**src/rtl/park_pkg.sv**
```systemverilog
// Shared types and sensor encodings for the multi-lane car-park occupancy counter.
package park_pkg;

  typedef enum logic [2:0] {
    IDLE = 3'd0,
    EN1  = 3'd1,
    EN2  = 3'd2,
    EN3  = 3'd3,
    EX1  = 3'd4,
    EX2  = 3'd5,
    EX3  = 3'd6
  } lane_state_t;

  // {a,b} sensor pair encodings
  localparam logic [1:0] AB_IDLE = 2'b00;
  localparam logic [1:0] AB_A    = 2'b10;
  localparam logic [1:0] AB_AB   = 2'b11;
  localparam logic [1:0] AB_B    = 2'b01;

endpackage

```
**src/rtl/park_occupancy_ctr_if.sv**
```systemverilog
// Sensor inputs, per-lane pulses and occupancy status of the car-park counter.
interface park_occupancy_ctr_if #(
  parameter int N_LANES = 2,
  parameter int CNT_W   = 4
);
  logic [N_LANES-1:0] a;
  logic [N_LANES-1:0] b;
  logic               clr_err;
  logic [N_LANES-1:0] inc;
  logic [N_LANES-1:0] dec;
  logic [CNT_W-1:0]   count;
  logic               full;
  logic               empty;
  logic               ovf_err;
  logic               unf_err;

  modport master (
    output a, b, clr_err,
    input  inc, dec, count, full, empty, ovf_err, unf_err
  );

  modport slave (
    input  a, b, clr_err,
    output inc, dec, count, full, empty, ovf_err, unf_err
  );
endinterface

```
**src/rtl/lane_dir_fsm.sv**
```systemverilog
// Per-lane direction detector: a->ab->b->idle is an entry, b->ab->a->idle an exit.
module lane_dir_fsm
  import park_pkg::*;
(
  input  logic clk,
  input  logic reset,
  input  logic a,
  input  logic b,
  output logic inc,
  output logic dec
);

  lane_state_t state;
  logic [1:0]  ab;

  assign ab = {a, b};

  always_ff @(posedge clk) begin
    if (reset) begin
      state <= IDLE;
      inc   <= 1'b0;
      dec   <= 1'b0;
    end else begin
      inc <= 1'b0;
      dec <= 1'b0;
      case (state)
        IDLE: begin
          if (ab == AB_A)      state <= EN1;
          else if (ab == AB_B) state <= EX1;
        end
        EN1: begin
          if (ab == AB_AB)     state <= EN2;
          else if (ab != AB_A) state <= IDLE;
        end
        EN2: begin
          if (ab == AB_B)       state <= EN3;
          else if (ab == AB_A)  state <= EN1;
          else if (ab != AB_AB) state <= IDLE;
        end
        EN3: begin
          if (ab == AB_AB)     state <= EN2;
          else if (ab != AB_B) begin
            state <= IDLE;
            inc   <= (ab == AB_IDLE);
          end
        end
        EX1: begin
          if (ab == AB_AB)     state <= EX2;
          else if (ab != AB_B) state <= IDLE;
        end
        EX2: begin
          if (ab == AB_A)       state <= EX3;
          else if (ab == AB_B)  state <= EX1;
          else if (ab != AB_AB) state <= IDLE;
        end
        EX3: begin
          if (ab == AB_AB)     state <= EX2;
          else if (ab != AB_A) begin
            state <= IDLE;
            dec   <= (ab == AB_IDLE);
          end
        end
        default: state <= IDLE;
      endcase
    end
  end

endmodule

```
**src/rtl/park_occupancy_ctr.sv**
```systemverilog
// Multi-lane car-park occupancy counter: lane detectors feed a shared saturating counter.
module park_occupancy_ctr
  import park_pkg::*;
#(
  parameter int N_LANES  = 2,
  parameter int CNT_W    = 4,
  parameter int CAPACITY = 15
) (
  input logic                  clk,
  input logic                  reset,
  park_occupancy_ctr_if.slave  bus
);

  localparam int SW = CNT_W + 2;
  localparam logic signed [SW-1:0] CAP_S = SW'(CAPACITY);

  logic [N_LANES-1:0]    inc_v, dec_v;
  logic [CNT_W-1:0]      cnt;
  logic                  ovf_q, unf_q;
  logic [SW-1:0]         n_inc, n_dec;
  logic signed [SW-1:0]  delta, sum;
  logic                  ovf_hit, unf_hit;
  logic [CNT_W-1:0]      cnt_nxt;

  for (genvar i = 0; i < N_LANES; i++) begin : g_lane
    lane_dir_fsm u_fsm (
      .clk   (clk),
      .reset (reset),
      .a     (bus.a[i]),
      .b     (bus.b[i]),
      .inc   (inc_v[i]),
      .dec   (dec_v[i])
    );
  end

  // Net change from the registered pulses, then clamp into [0, CAPACITY]
  always_comb begin
    n_inc = '0;
    n_dec = '0;
    for (int i = 0; i < N_LANES; i++) begin
      n_inc = n_inc + SW'(inc_v[i]);
      n_dec = n_dec + SW'(dec_v[i]);
    end
    delta   = $signed(n_inc - n_dec);
    sum     = $signed({2'b00, cnt}) + delta;
    ovf_hit = (sum > CAP_S);
    unf_hit = (sum < 0);
    if (ovf_hit)      cnt_nxt = CAP_S[CNT_W-1:0];
    else if (unf_hit) cnt_nxt = '0;
    else              cnt_nxt = sum[CNT_W-1:0];
  end

  always_ff @(posedge clk) begin
    if (reset) begin
      cnt   <= '0;
      ovf_q <= 1'b0;
      unf_q <= 1'b0;
    end else begin
      cnt   <= cnt_nxt;
      // a fresh clip outranks a concurrent clear
      ovf_q <= (ovf_q & ~bus.clr_err) | ovf_hit;
      unf_q <= (unf_q & ~bus.clr_err) | unf_hit;
    end
  end

  assign bus.inc     = inc_v;
  assign bus.dec     = dec_v;
  assign bus.count   = cnt;
  assign bus.full    = (cnt == CAP_S[CNT_W-1:0]);
  assign bus.empty   = (cnt == '0);
  assign bus.ovf_err = ovf_q;
  assign bus.unf_err = unf_q;

endmodule

```
**src/flat_wrapper.sv**
```systemverilog
// flat-port wrapper written by rule: the top's interface ports become plain ports
module park_occupancy_ctr_flat import park_pkg::*;
#(
  parameter int N_LANES  = 2,
  parameter int CNT_W    = 4,
  parameter int CAPACITY = 15
)
  (clk, reset, bus_a, bus_b, bus_clr_err, bus_inc, bus_dec, bus_count, bus_full, bus_empty, bus_ovf_err, bus_unf_err);
  park_occupancy_ctr_if #(.N_LANES(N_LANES), .CNT_W(CNT_W)) bus_i ();
  input logic clk;
  input logic reset;
  input wire logic [$bits(bus_i.a)-1:0] bus_a;
  input wire logic [$bits(bus_i.b)-1:0] bus_b;
  input wire logic [$bits(bus_i.clr_err)-1:0] bus_clr_err;
  output wire logic [$bits(bus_i.inc)-1:0] bus_inc;
  output wire logic [$bits(bus_i.dec)-1:0] bus_dec;
  output wire logic [$bits(bus_i.count)-1:0] bus_count;
  output wire logic [$bits(bus_i.full)-1:0] bus_full;
  output wire logic [$bits(bus_i.empty)-1:0] bus_empty;
  output wire logic [$bits(bus_i.ovf_err)-1:0] bus_ovf_err;
  output wire logic [$bits(bus_i.unf_err)-1:0] bus_unf_err;
  assign bus_i.a = bus_a;
  assign bus_i.b = bus_b;
  assign bus_i.clr_err = bus_clr_err;
  assign bus_inc = bus_i.inc;
  assign bus_dec = bus_i.dec;
  assign bus_count = bus_i.count;
  assign bus_full = bus_i.full;
  assign bus_empty = bus_i.empty;
  assign bus_ovf_err = bus_i.ovf_err;
  assign bus_unf_err = bus_i.unf_err;
  park_occupancy_ctr #(.N_LANES(N_LANES), .CNT_W(CNT_W), .CAPACITY(CAPACITY)) u_core (.clk(clk), .reset(reset), .bus(bus_i));
endmodule
```
**config.mk**
```make
export PLATFORM = ihp-sg13g2
export DESIGN_NAME = park_occupancy_ctr_flat
export DESIGN_NICKNAME = d
export VERILOG_FILES = /design/src/rtl/park_pkg.sv /design/src/rtl/park_occupancy_ctr_if.sv /design/src/rtl/lane_dir_fsm.sv /design/src/rtl/park_occupancy_ctr.sv /design/src/flat_wrapper.sv
export SDC_FILE = /design/constraint.sdc
export NUM_CORES = 1
export LEC_CHECK = 0
export ABC_CLOCK_PERIOD_IN_PS = 1400
export BUFFER_PORTS_ARGS = -buffer_cell sg13g2_buf_4
export CORE_AREA = 20 20 83 86
export CTS_CLUSTER_SIZE = 6
export DETAILED_ROUTE_END_ITERATION = 10
export DIE_AREA = 0 0 103 106
export PLACE_DENSITY_LB_ADDON = 0.3
export SLEW_MARGIN = 20
export SYNTH_ARGS = -nofsm -noshare
export SYNTH_HDL_FRONTEND = slang
export SYNTH_SLANG_ARGS = --single-unit
```
**constraint.sdc**
```tcl
create_clock -name clk -period 1.4 [get_ports clk]
set_input_delay 0.35 -clock clk [delete_from_list [all_inputs] [get_ports clk]]
set_output_delay 0.35 -clock clk [all_outputs]
set_load 0.05 [all_outputs]
```
==> flow_summary.json, run 1 <==
{
  "outcome": "completed",
  "setup_slack_ns": 0.182,
  "grt_pass1_wl_mm": 5.69,
  "ir_drop_v": 0.00465,
  "numCtsBuffers": 5,
  "min_path_type": "flop to flop",
  "cts_resized": 0,
  "grt_max_degree": 9,
  "avgSynthCellArea_um2": 14.5,
  "swShare_pct": 14.9,
  "worstHoldStart": "u_core.bus.unf_err$_SDFF_PP0_",
  "synth_xor_xnor_area_share_pct": 5.88,
  "p_leak_nw": 99.5,
  "cp-startpoint": "u_core.bus.count[3]$_SDFF_PP0_",
  "combPwrFrac_pct": 6.0,
  "reg2regPathDepth": 6,
  "finalSetupTns_ns": 0,
  "grt_overflow_total": 0,
  "core_area_um2": 3770,
  "grt_pass1_vias": 972,
  "synthFlopType": "dfrbpq_1",
  "start_util_pct": 52.4,
  "p_seq_share_pct": 74.8,
  "dr.pass1.iters": 4,
  "synth_comb_area_leader": "simple AND/OR/NAND/NOR gates",
  "ant_nets": 0,
  "slowest_delay_ns": 0.26,
  "cp_max_fo": 6,
  "post_route_cells_drive_above_1_share_pct": 17.0,
  "vias_per_cell": 5.84,
  "ys_seq_area_share_pct": 39.7,
  "synth.area.mux_share_pct": 0,
  "multi_input_area_um2": 1070,
  "synth_seq_cells": 16,
  "crit_chain": "and2_1 > and3_1 > buf_4",
  "wl_per_cell_um": 20.4,
  "cts_setup_buffers": 0,
  "gr-usage-all-layers_pct": 4.85,
  "critical_path_class": "flop to output port",
  "core.rowCount": 16,
  "ios": 19,
  "synth_compound_area_share_pct": 19.5,
  "clk_path_buf_depth": 2,
  "critPathRequiredTime_ns": 1.05,
  "clock_latency_ns": 0.18,
  "rsz0062_at_grt": "false",
  "gp_congestion": 0.508,
  "dieArea_um2": 10900,
  "finalClockSkew_ns": 0.00316,
  "antenna_found_initial": 0,
  "hold_violations": 0,
  "period_minus_slack_ns": 1.22,
  "tapCellCount": 0,
  "cts_max_level": 2,
  "nFillCells": 217,
  "path_clk_slew_ns": 0.05,
  "cts.sinks": 16,
  "switchingPower_mw": 0.127,
  "dp.final_hpwl_mm": 2.84,
  "start_kind": "flop",
  "r2r_setup_slack_ns": 0.19,
  "setup_viol_count_final": 0,
  "cp_slowest_cell": "dfrbpq_1",
  "crit_path_end_kind": "output port",
  "ys_warn_count": 1,
  "num_vias": 998,
  "wl_mm": 3.49,
  "worst_slew_pin_slew_ns": 0.204,
  "internal-power_mw": 0.720,
  "io_buffers": 18,
  "seqCellArea_um2": 784,
  "arrival_ns": 0.87,
  "areaGrowthSynthToFinish_pct": 18.3,
  "fin_nets": 180,
  "syn_inst": 136,
  "place_ws_ns": 0.222,
  "relSlewSlack_pct": 91.9,
  "endpoint": "bus_full",
  "yosys.area_share.simple_pct": 28.6,
  "holdPathStages": 2,
  "die_w_um": 103,
  "drtIter0Drc": 47,
  "maxCapViolCount": 0,
  "regToRegStartpoint": "u_core.g_lane[0].u_fsm.dec$_SDFF_PP0_",
  "drc": 0,
  "r2r-end": "u_core.bus.ovf_err$_SDFF_PP0_",
  "power.clock.fraction_pct": 19.2,
  "final-max-slew-violation-count": 0,
  "die_height_um": 106,
  "period_share_pct": 87.0,
  "synthesis.area_um2": 1980,
  "cts_tree": "built",
  "insertedDiodeCount": 0,
  "power_density_nw_per_um2": 362,
  "drv_fanout": 0,
  "post_synth_num_cell_types": 30,
  "clock-root-buffer": "buf_2",
  "timing.fmax_ghz": 0.821,
  "hold_buffers": 0
}
[synth_stat cells, types with 5 or more instances]
cell      number  area share, %
a22oi_1        8            4.4
nor2b_1        7            3.2
buf_1          5            1.8
xor2_1         6            4.4
nor2_1        10            3.7
and2_1         6            2.8
a21oi_1       15            6.9
nand2_1        7            2.6
nand3_1        6            2.8
o21ai_1        8            3.7
a21o_1         6            3.9
dfrbpq_1      16             40
inv_1          5            1.4
[per-stage QoR]
step	hold WS, ns	power [mW]	area (µm²)	utilization (%)	instances
global route	0.316	0.871	2340	61.9	171
floorplan	0.306	0.670	2080	-	151
finish	0.321	0.847	2340	61.9	171
detailed placement	0.312	0.692	2290	60.7	166
global placement	0.314	0.690	2290	60.7	166
CTS	0.320	0.851	2340	61.9	171
[layer usage]
| metal | wire length (µm) | global-route usage, % | vias to the layer above |
|---|---|---|---|
| Metal5 | 0 | 0 | - |
| Metal4 | 77 | 0 | 0 |
| Metal3 | 1440 | 6.68 | 26 |
| Metal2 | 1970 | 13.8 | 427 |
| Metal1 | - | - | 545 |
[flip-flops by register name, summed over array words and instances (netlist names)]
register and flops:
u_core.bus.unf_err 1, u_core.bus.count 4, u_core.g_lane.u_fsm.dec 2, u_core.bus.ovf_err 1
u_core.g_lane.u_fsm.state 6, u_core.g_lane.u_fsm.inc 2
[cell usage in the layout (no fill, tap or decap)]
cell / synthesis / routed
a21o_1: 6 / 6
a21oi_1: 15 / 15
a21oi_2: 1 / 1
a22oi_1: 8 / 8
and2_1: 6 / 6
and2_2: 1 / 1
and3_1: 1 / 1
and3_2: 1 / 1
buf_1: 5 / 4
buf_2: 0 / 5
buf_4: 0 / 18
dfrbpq_1: 16 / 16
inv_1: 5 / 5
inv_2: 1 / 1
nand2_1: 7 / 7
nand2b_1: 3 / 3
nand3_1: 6 / 6
nand3b_1: 4 / 4
nand4_1: 1 / 1
nor2_1: 10 / 10
nor2_2: 1 / 1
nor2b_1: 7 / 7
nor3_1: 4 / 4
nor4_1: 3 / 3
nor4_2: 1 / 1
o21ai_1: 8 / 8
or2_1: 3 / 3
or4_1: 1 / 1
tiehi: 1 / 16
xnor2_1: 2 / 2
xor2_1: 6 / 6
[layout make-up]
cell class | count | area share [%]
clock buffers | 5 | 1.94
repair buffers | 22 | 12.4
multi-input cells | 106 | 45.7
inverters | 6 | 1.48
flip-flops and latches | 16 | 33.5
tie cells | 16 | 4.97
[worst min-delay path by stage]
stage | endpoint
CTS | u_core.g_lane[0].u_fsm.state[2]$_SDFFE_PP0P_
detailed placement | u_core.bus.ovf_err$_SDFF_PP0_
global route | u_core.g_lane[0].u_fsm.state[2]$_SDFFE_PP0P_
floorplan | u_core.g_lane[0].u_fsm.inc$_SDFF_PP0_
global placement | u_core.bus.unf_err$_SDFF_PP0_
finish | u_core.bus.unf_err$_SDFF_PP0_
[power by group through the flow]
stage	Clock (mW)	Sequential (mW)	Combinational [mW]
2_1_floorplan	0	0.640	0.0298
3_3_place_gp	0	0.641	0.0487
6_report	0.162	0.634	0.0512
5_1_grt	0.180	0.634	0.0569
4_1_cts	0.167	0.633	0.0507
3_5_place_dp	0	0.642	0.0505
[logic make-up after synthesis]
family,Yosys count
flip-flops,16
AO/OA/AOI/OAI,38
XOR/XNOR,8
buffers and inverters,13
AND/OR/NAND/NOR,60
other,1
[critical path, delay by kind of cell (launching register included)]
family / cells / cell delay (ns)
flip-flops: 1 / 0.26
AND/OR/NAND/NOR: 2 / 0.30
buffers and inverters: 1 / 0.13
Power figures use the tool's default switching activity.
==> run 2: changes to the inputs <==
--- a/config.mk
+++ b/config.mk
@@ -5,13 +5,14 @@
 export SDC_FILE = /design/constraint.sdc
 export NUM_CORES = 1
 export LEC_CHECK = 0
+export ABC_AREA = 1
 export ABC_CLOCK_PERIOD_IN_PS = 1400
 export BUFFER_PORTS_ARGS = -buffer_cell sg13g2_buf_4
 export CORE_AREA = 20 20 83 86
 export CTS_CLUSTER_SIZE = 6
 export DETAILED_ROUTE_END_ITERATION = 10
 export DIE_AREA = 0 0 103 106
-export PLACE_DENSITY_LB_ADDON = 0.3
+export PLACE_DENSITY = 0.68
 export SLEW_MARGIN = 20
 export SYNTH_ARGS = -nofsm -noshare
 export SYNTH_HDL_FRONTEND = slang
==> run 2 against run 1 <==
Against the previous run:
- synthesized cell count increased by 6.6%
- clock power increased by 8%
- critical path type unchanged
- final area decreased by 3.0%
- largest cell class unchanged
- core utilization decreased by 1.8 points
- synthesized area decreased by 4.8%
- count of clock-buffer cells in the layout unchanged
- non-clock buffer count decreased by 3
- die area unchanged
- maximum frequency increased by 0.51%
- total power increased by 4.9%
==> flow_summary.json, run 2 <==
{
  "cts_max_level": 2,
  "avgSynthCellArea_um2": 13.0,
  "timing.fmax_ghz": 0.825,
  "clock-root-buffer": "buf_2",
  "grt_pass1_vias": 1021,
  "maxCapViolCount": 0,
  "hold_violations": 0,
  "clock_latency_ns": 0.19,
  "synth_seq_cells": 16,
  "finalClockSkew_ns": 0.0138,
  "syn_inst": 145,
  "dieArea_um2": 10900,
  "ys_seq_area_share_pct": 41.7,
  "drc": 0,
  "areaGrowthSynthToFinish_pct": 20.5,
  "io_buffers": 18,
  "final_cell_mix": "inv_1, nand2_1, nor2_1",
  "arrival_ns": 0.86,
  "p_leak_nw": 105,
  "netlist_top_cells_count": "inv_1, nand2_1, nor2_1, dfrbpq_1, nand3_1",
  "drv_fanout": 0,
  "start_util_pct": 49.9,
  "cts.sinks": 16,
  "wl_mm": 3.37,
  "fin_nets": 188,
  "grt_pass1_wl_mm": 5.70,
  "setup_viol_count_final": 0,
  "clk_path_buf_depth": 2,
  "ios": 19,
  "core_area_um2": 3770,
  "grt_max_degree": 9,
  "post_synth_num_cell_types": 24,
  "vias_per_cell": 5.56,
  "relSlewSlack_pct": 92.1,
  "hold_buffers": 0,
  "gr-usage-all-layers_pct": 4.83,
  "top_register": "u_core.g_lane.u_fsm.state",
  "ant_nets": 0,
  "power_density_nw_per_um2": 392,
  "critPathRequiredTime_ns": 1.05,
  "start_kind": "flop",
  "synth_most_common_cell": "inv_1",
  "min_path_type": "flop to flop",
  "ys_warn_count": 1,
  "numCtsBuffers": 5,
  "antenna_found_initial": 0,
  "rsz0062_at_grt": "false",
  "period_share_pct": 86.6,
  "synthesis.area_um2": 1880,
  "crit_chain": "nand2_1 > nor3_1 > buf_4",
  "drtIter0Drc": 45,
  "nFillCells": 211,
  "outcome": "completed",
  "gp_congestion": 0.481,
  "ir_drop_v": 0.00481,
  "post_route_cells_drive_above_1_share_pct": 19.0,
  "finalSetupTns_ns": 0,
  "tapCellCount": 0,
  "cp_slowest_cell": "dfrbpq_1",
  "yosysTopAreaCellShare_pct": 41.7,
  "cts_resized": 0,
  "dp.final_hpwl_mm": 2.70,
  "dr.pass1.iters": 4,
  "critical_path_class": "flop to output port",
  "cts_tree": "built",
  "wl_per_cell_um": 18.8,
  "final-max-slew-violation-count": 0,
  "die_w_um": 103,
  "die_height_um": 106,
  "num_vias": 996,
  "synthFlopType": "dfrbpq_1",
  "path_clk_slew_ns": 0.06,
  "cts_setup_buffers": 0,
  "synth_top_cell_by_area": "dfrbpq_1",
  "insertedDiodeCount": 0,
  "grt_overflow_total": 0,
  "core.rowCount": 16,
  "period_minus_slack_ns": 1.21,
  "largest_register_ffs": 6,
  "cp_max_fo": 6,
  "yosys-top-cells-area": "dfrbpq_1, nand2_1, nor2_1, nand3_1, inv_1",
  "worst_slew_pin_slew_ns": 0.199,
  "slowest_delay_ns": 0.25,
  "fin_util_pct": 60.1,
  "crit_path_end_kind": "output port",
  "layout_commonest_cell": "inv_1"
}
-- run 2: cell types whose count changed in the layout (fill, tap and decap cells not counted), moves of 7 or more --
cell     delta
nand3_1     +8
nand2_1    +14
a21oi_1     -7
nor2_1      +9
inv_1      +17
-- run 2: cells by family after synthesis --
kind of cell | count (synthesis) | share of synthesized area (%)
compound gates | 19 | 11.3
flops | 16 | 41.7
xor+xnor | 4 | 3.09
other cells | 1 | 0.386
buf+inv | 28 | 8.68
simple gates | 77 | 34.9
-- run 2: path summary, 6_finish.rpt --
check                                              from                             end  slack (ns)  cells past startpoint
setup / recovery         u_core.bus.count[2]$_SDFF_PP0_                        bus_full        0.19                      3
hold reg to reg           u_core.bus.ovf_err$_SDFF_PP0_   u_core.bus.ovf_err$_SDFF_PP0_        0.32                      2
hold / removal            u_core.bus.ovf_err$_SDFF_PP0_   u_core.bus.ovf_err$_SDFF_PP0_        0.32                      2
setup reg to reg  u_core.g_lane[1].u_fsm.dec$_SDFF_PP0_  u_core.bus.count[1]$_SDFF_PP0_        0.21                      9
-- run 2: worst max-delay path: cells and delay by family, from the launching register on --
kind,cells,cell delay (ns)
and+or+nand+nor,2,0.26
DFF,1,0.25
buffers and inverters,1,0.16
-- run 2: routing by layer --
metal | track usage (%) | up-vias | wire (µm)
Metal4 | 0.138 | 0 | 127
Metal3 | 6.68 | 30 | 1380
Metal2 | 13.6 | 432 | 1860
Metal1 | - | 534 | -
Metal5 | 0 | - | 0
-- run 2: power breakdown --
part / internal (mW) / switching [mW] / total, mW
Sequential: 0.632 / 0.0118 / 0.644
Combinational: 0.0284 / 0.0417 / 0.0701
Clock: 0.0707 / 0.104 / 0.175
Total: 0.731 / 0.157 / 0.888
-- run 2: through the flow --
step	instances	worst slack, ns	hold slack (ns)	cell area [µm²]	total power [mW]
finish	179	0.188	0.318	2270	0.888
global route	179	0.0549	0.309	2270	0.922
CTS	179	0.182	0.316	2270	0.893
detailed placement	174	0.226	0.306	2220	0.721
global placement	174	0.255	0.305	2220	0.718
floorplan	160	0.0203	0.294	1990	0.695
-- run 2: final cells by class --
type	instances	area (µm²)	share of cell area, %
timing repair buffer	19	269	11.8
sequential	16	784	34.6
multi-input combinational	100	927	40.9
tie	16	116	5.12
inverter	23	127	5.60
clock buffer	5	45.4	2.00
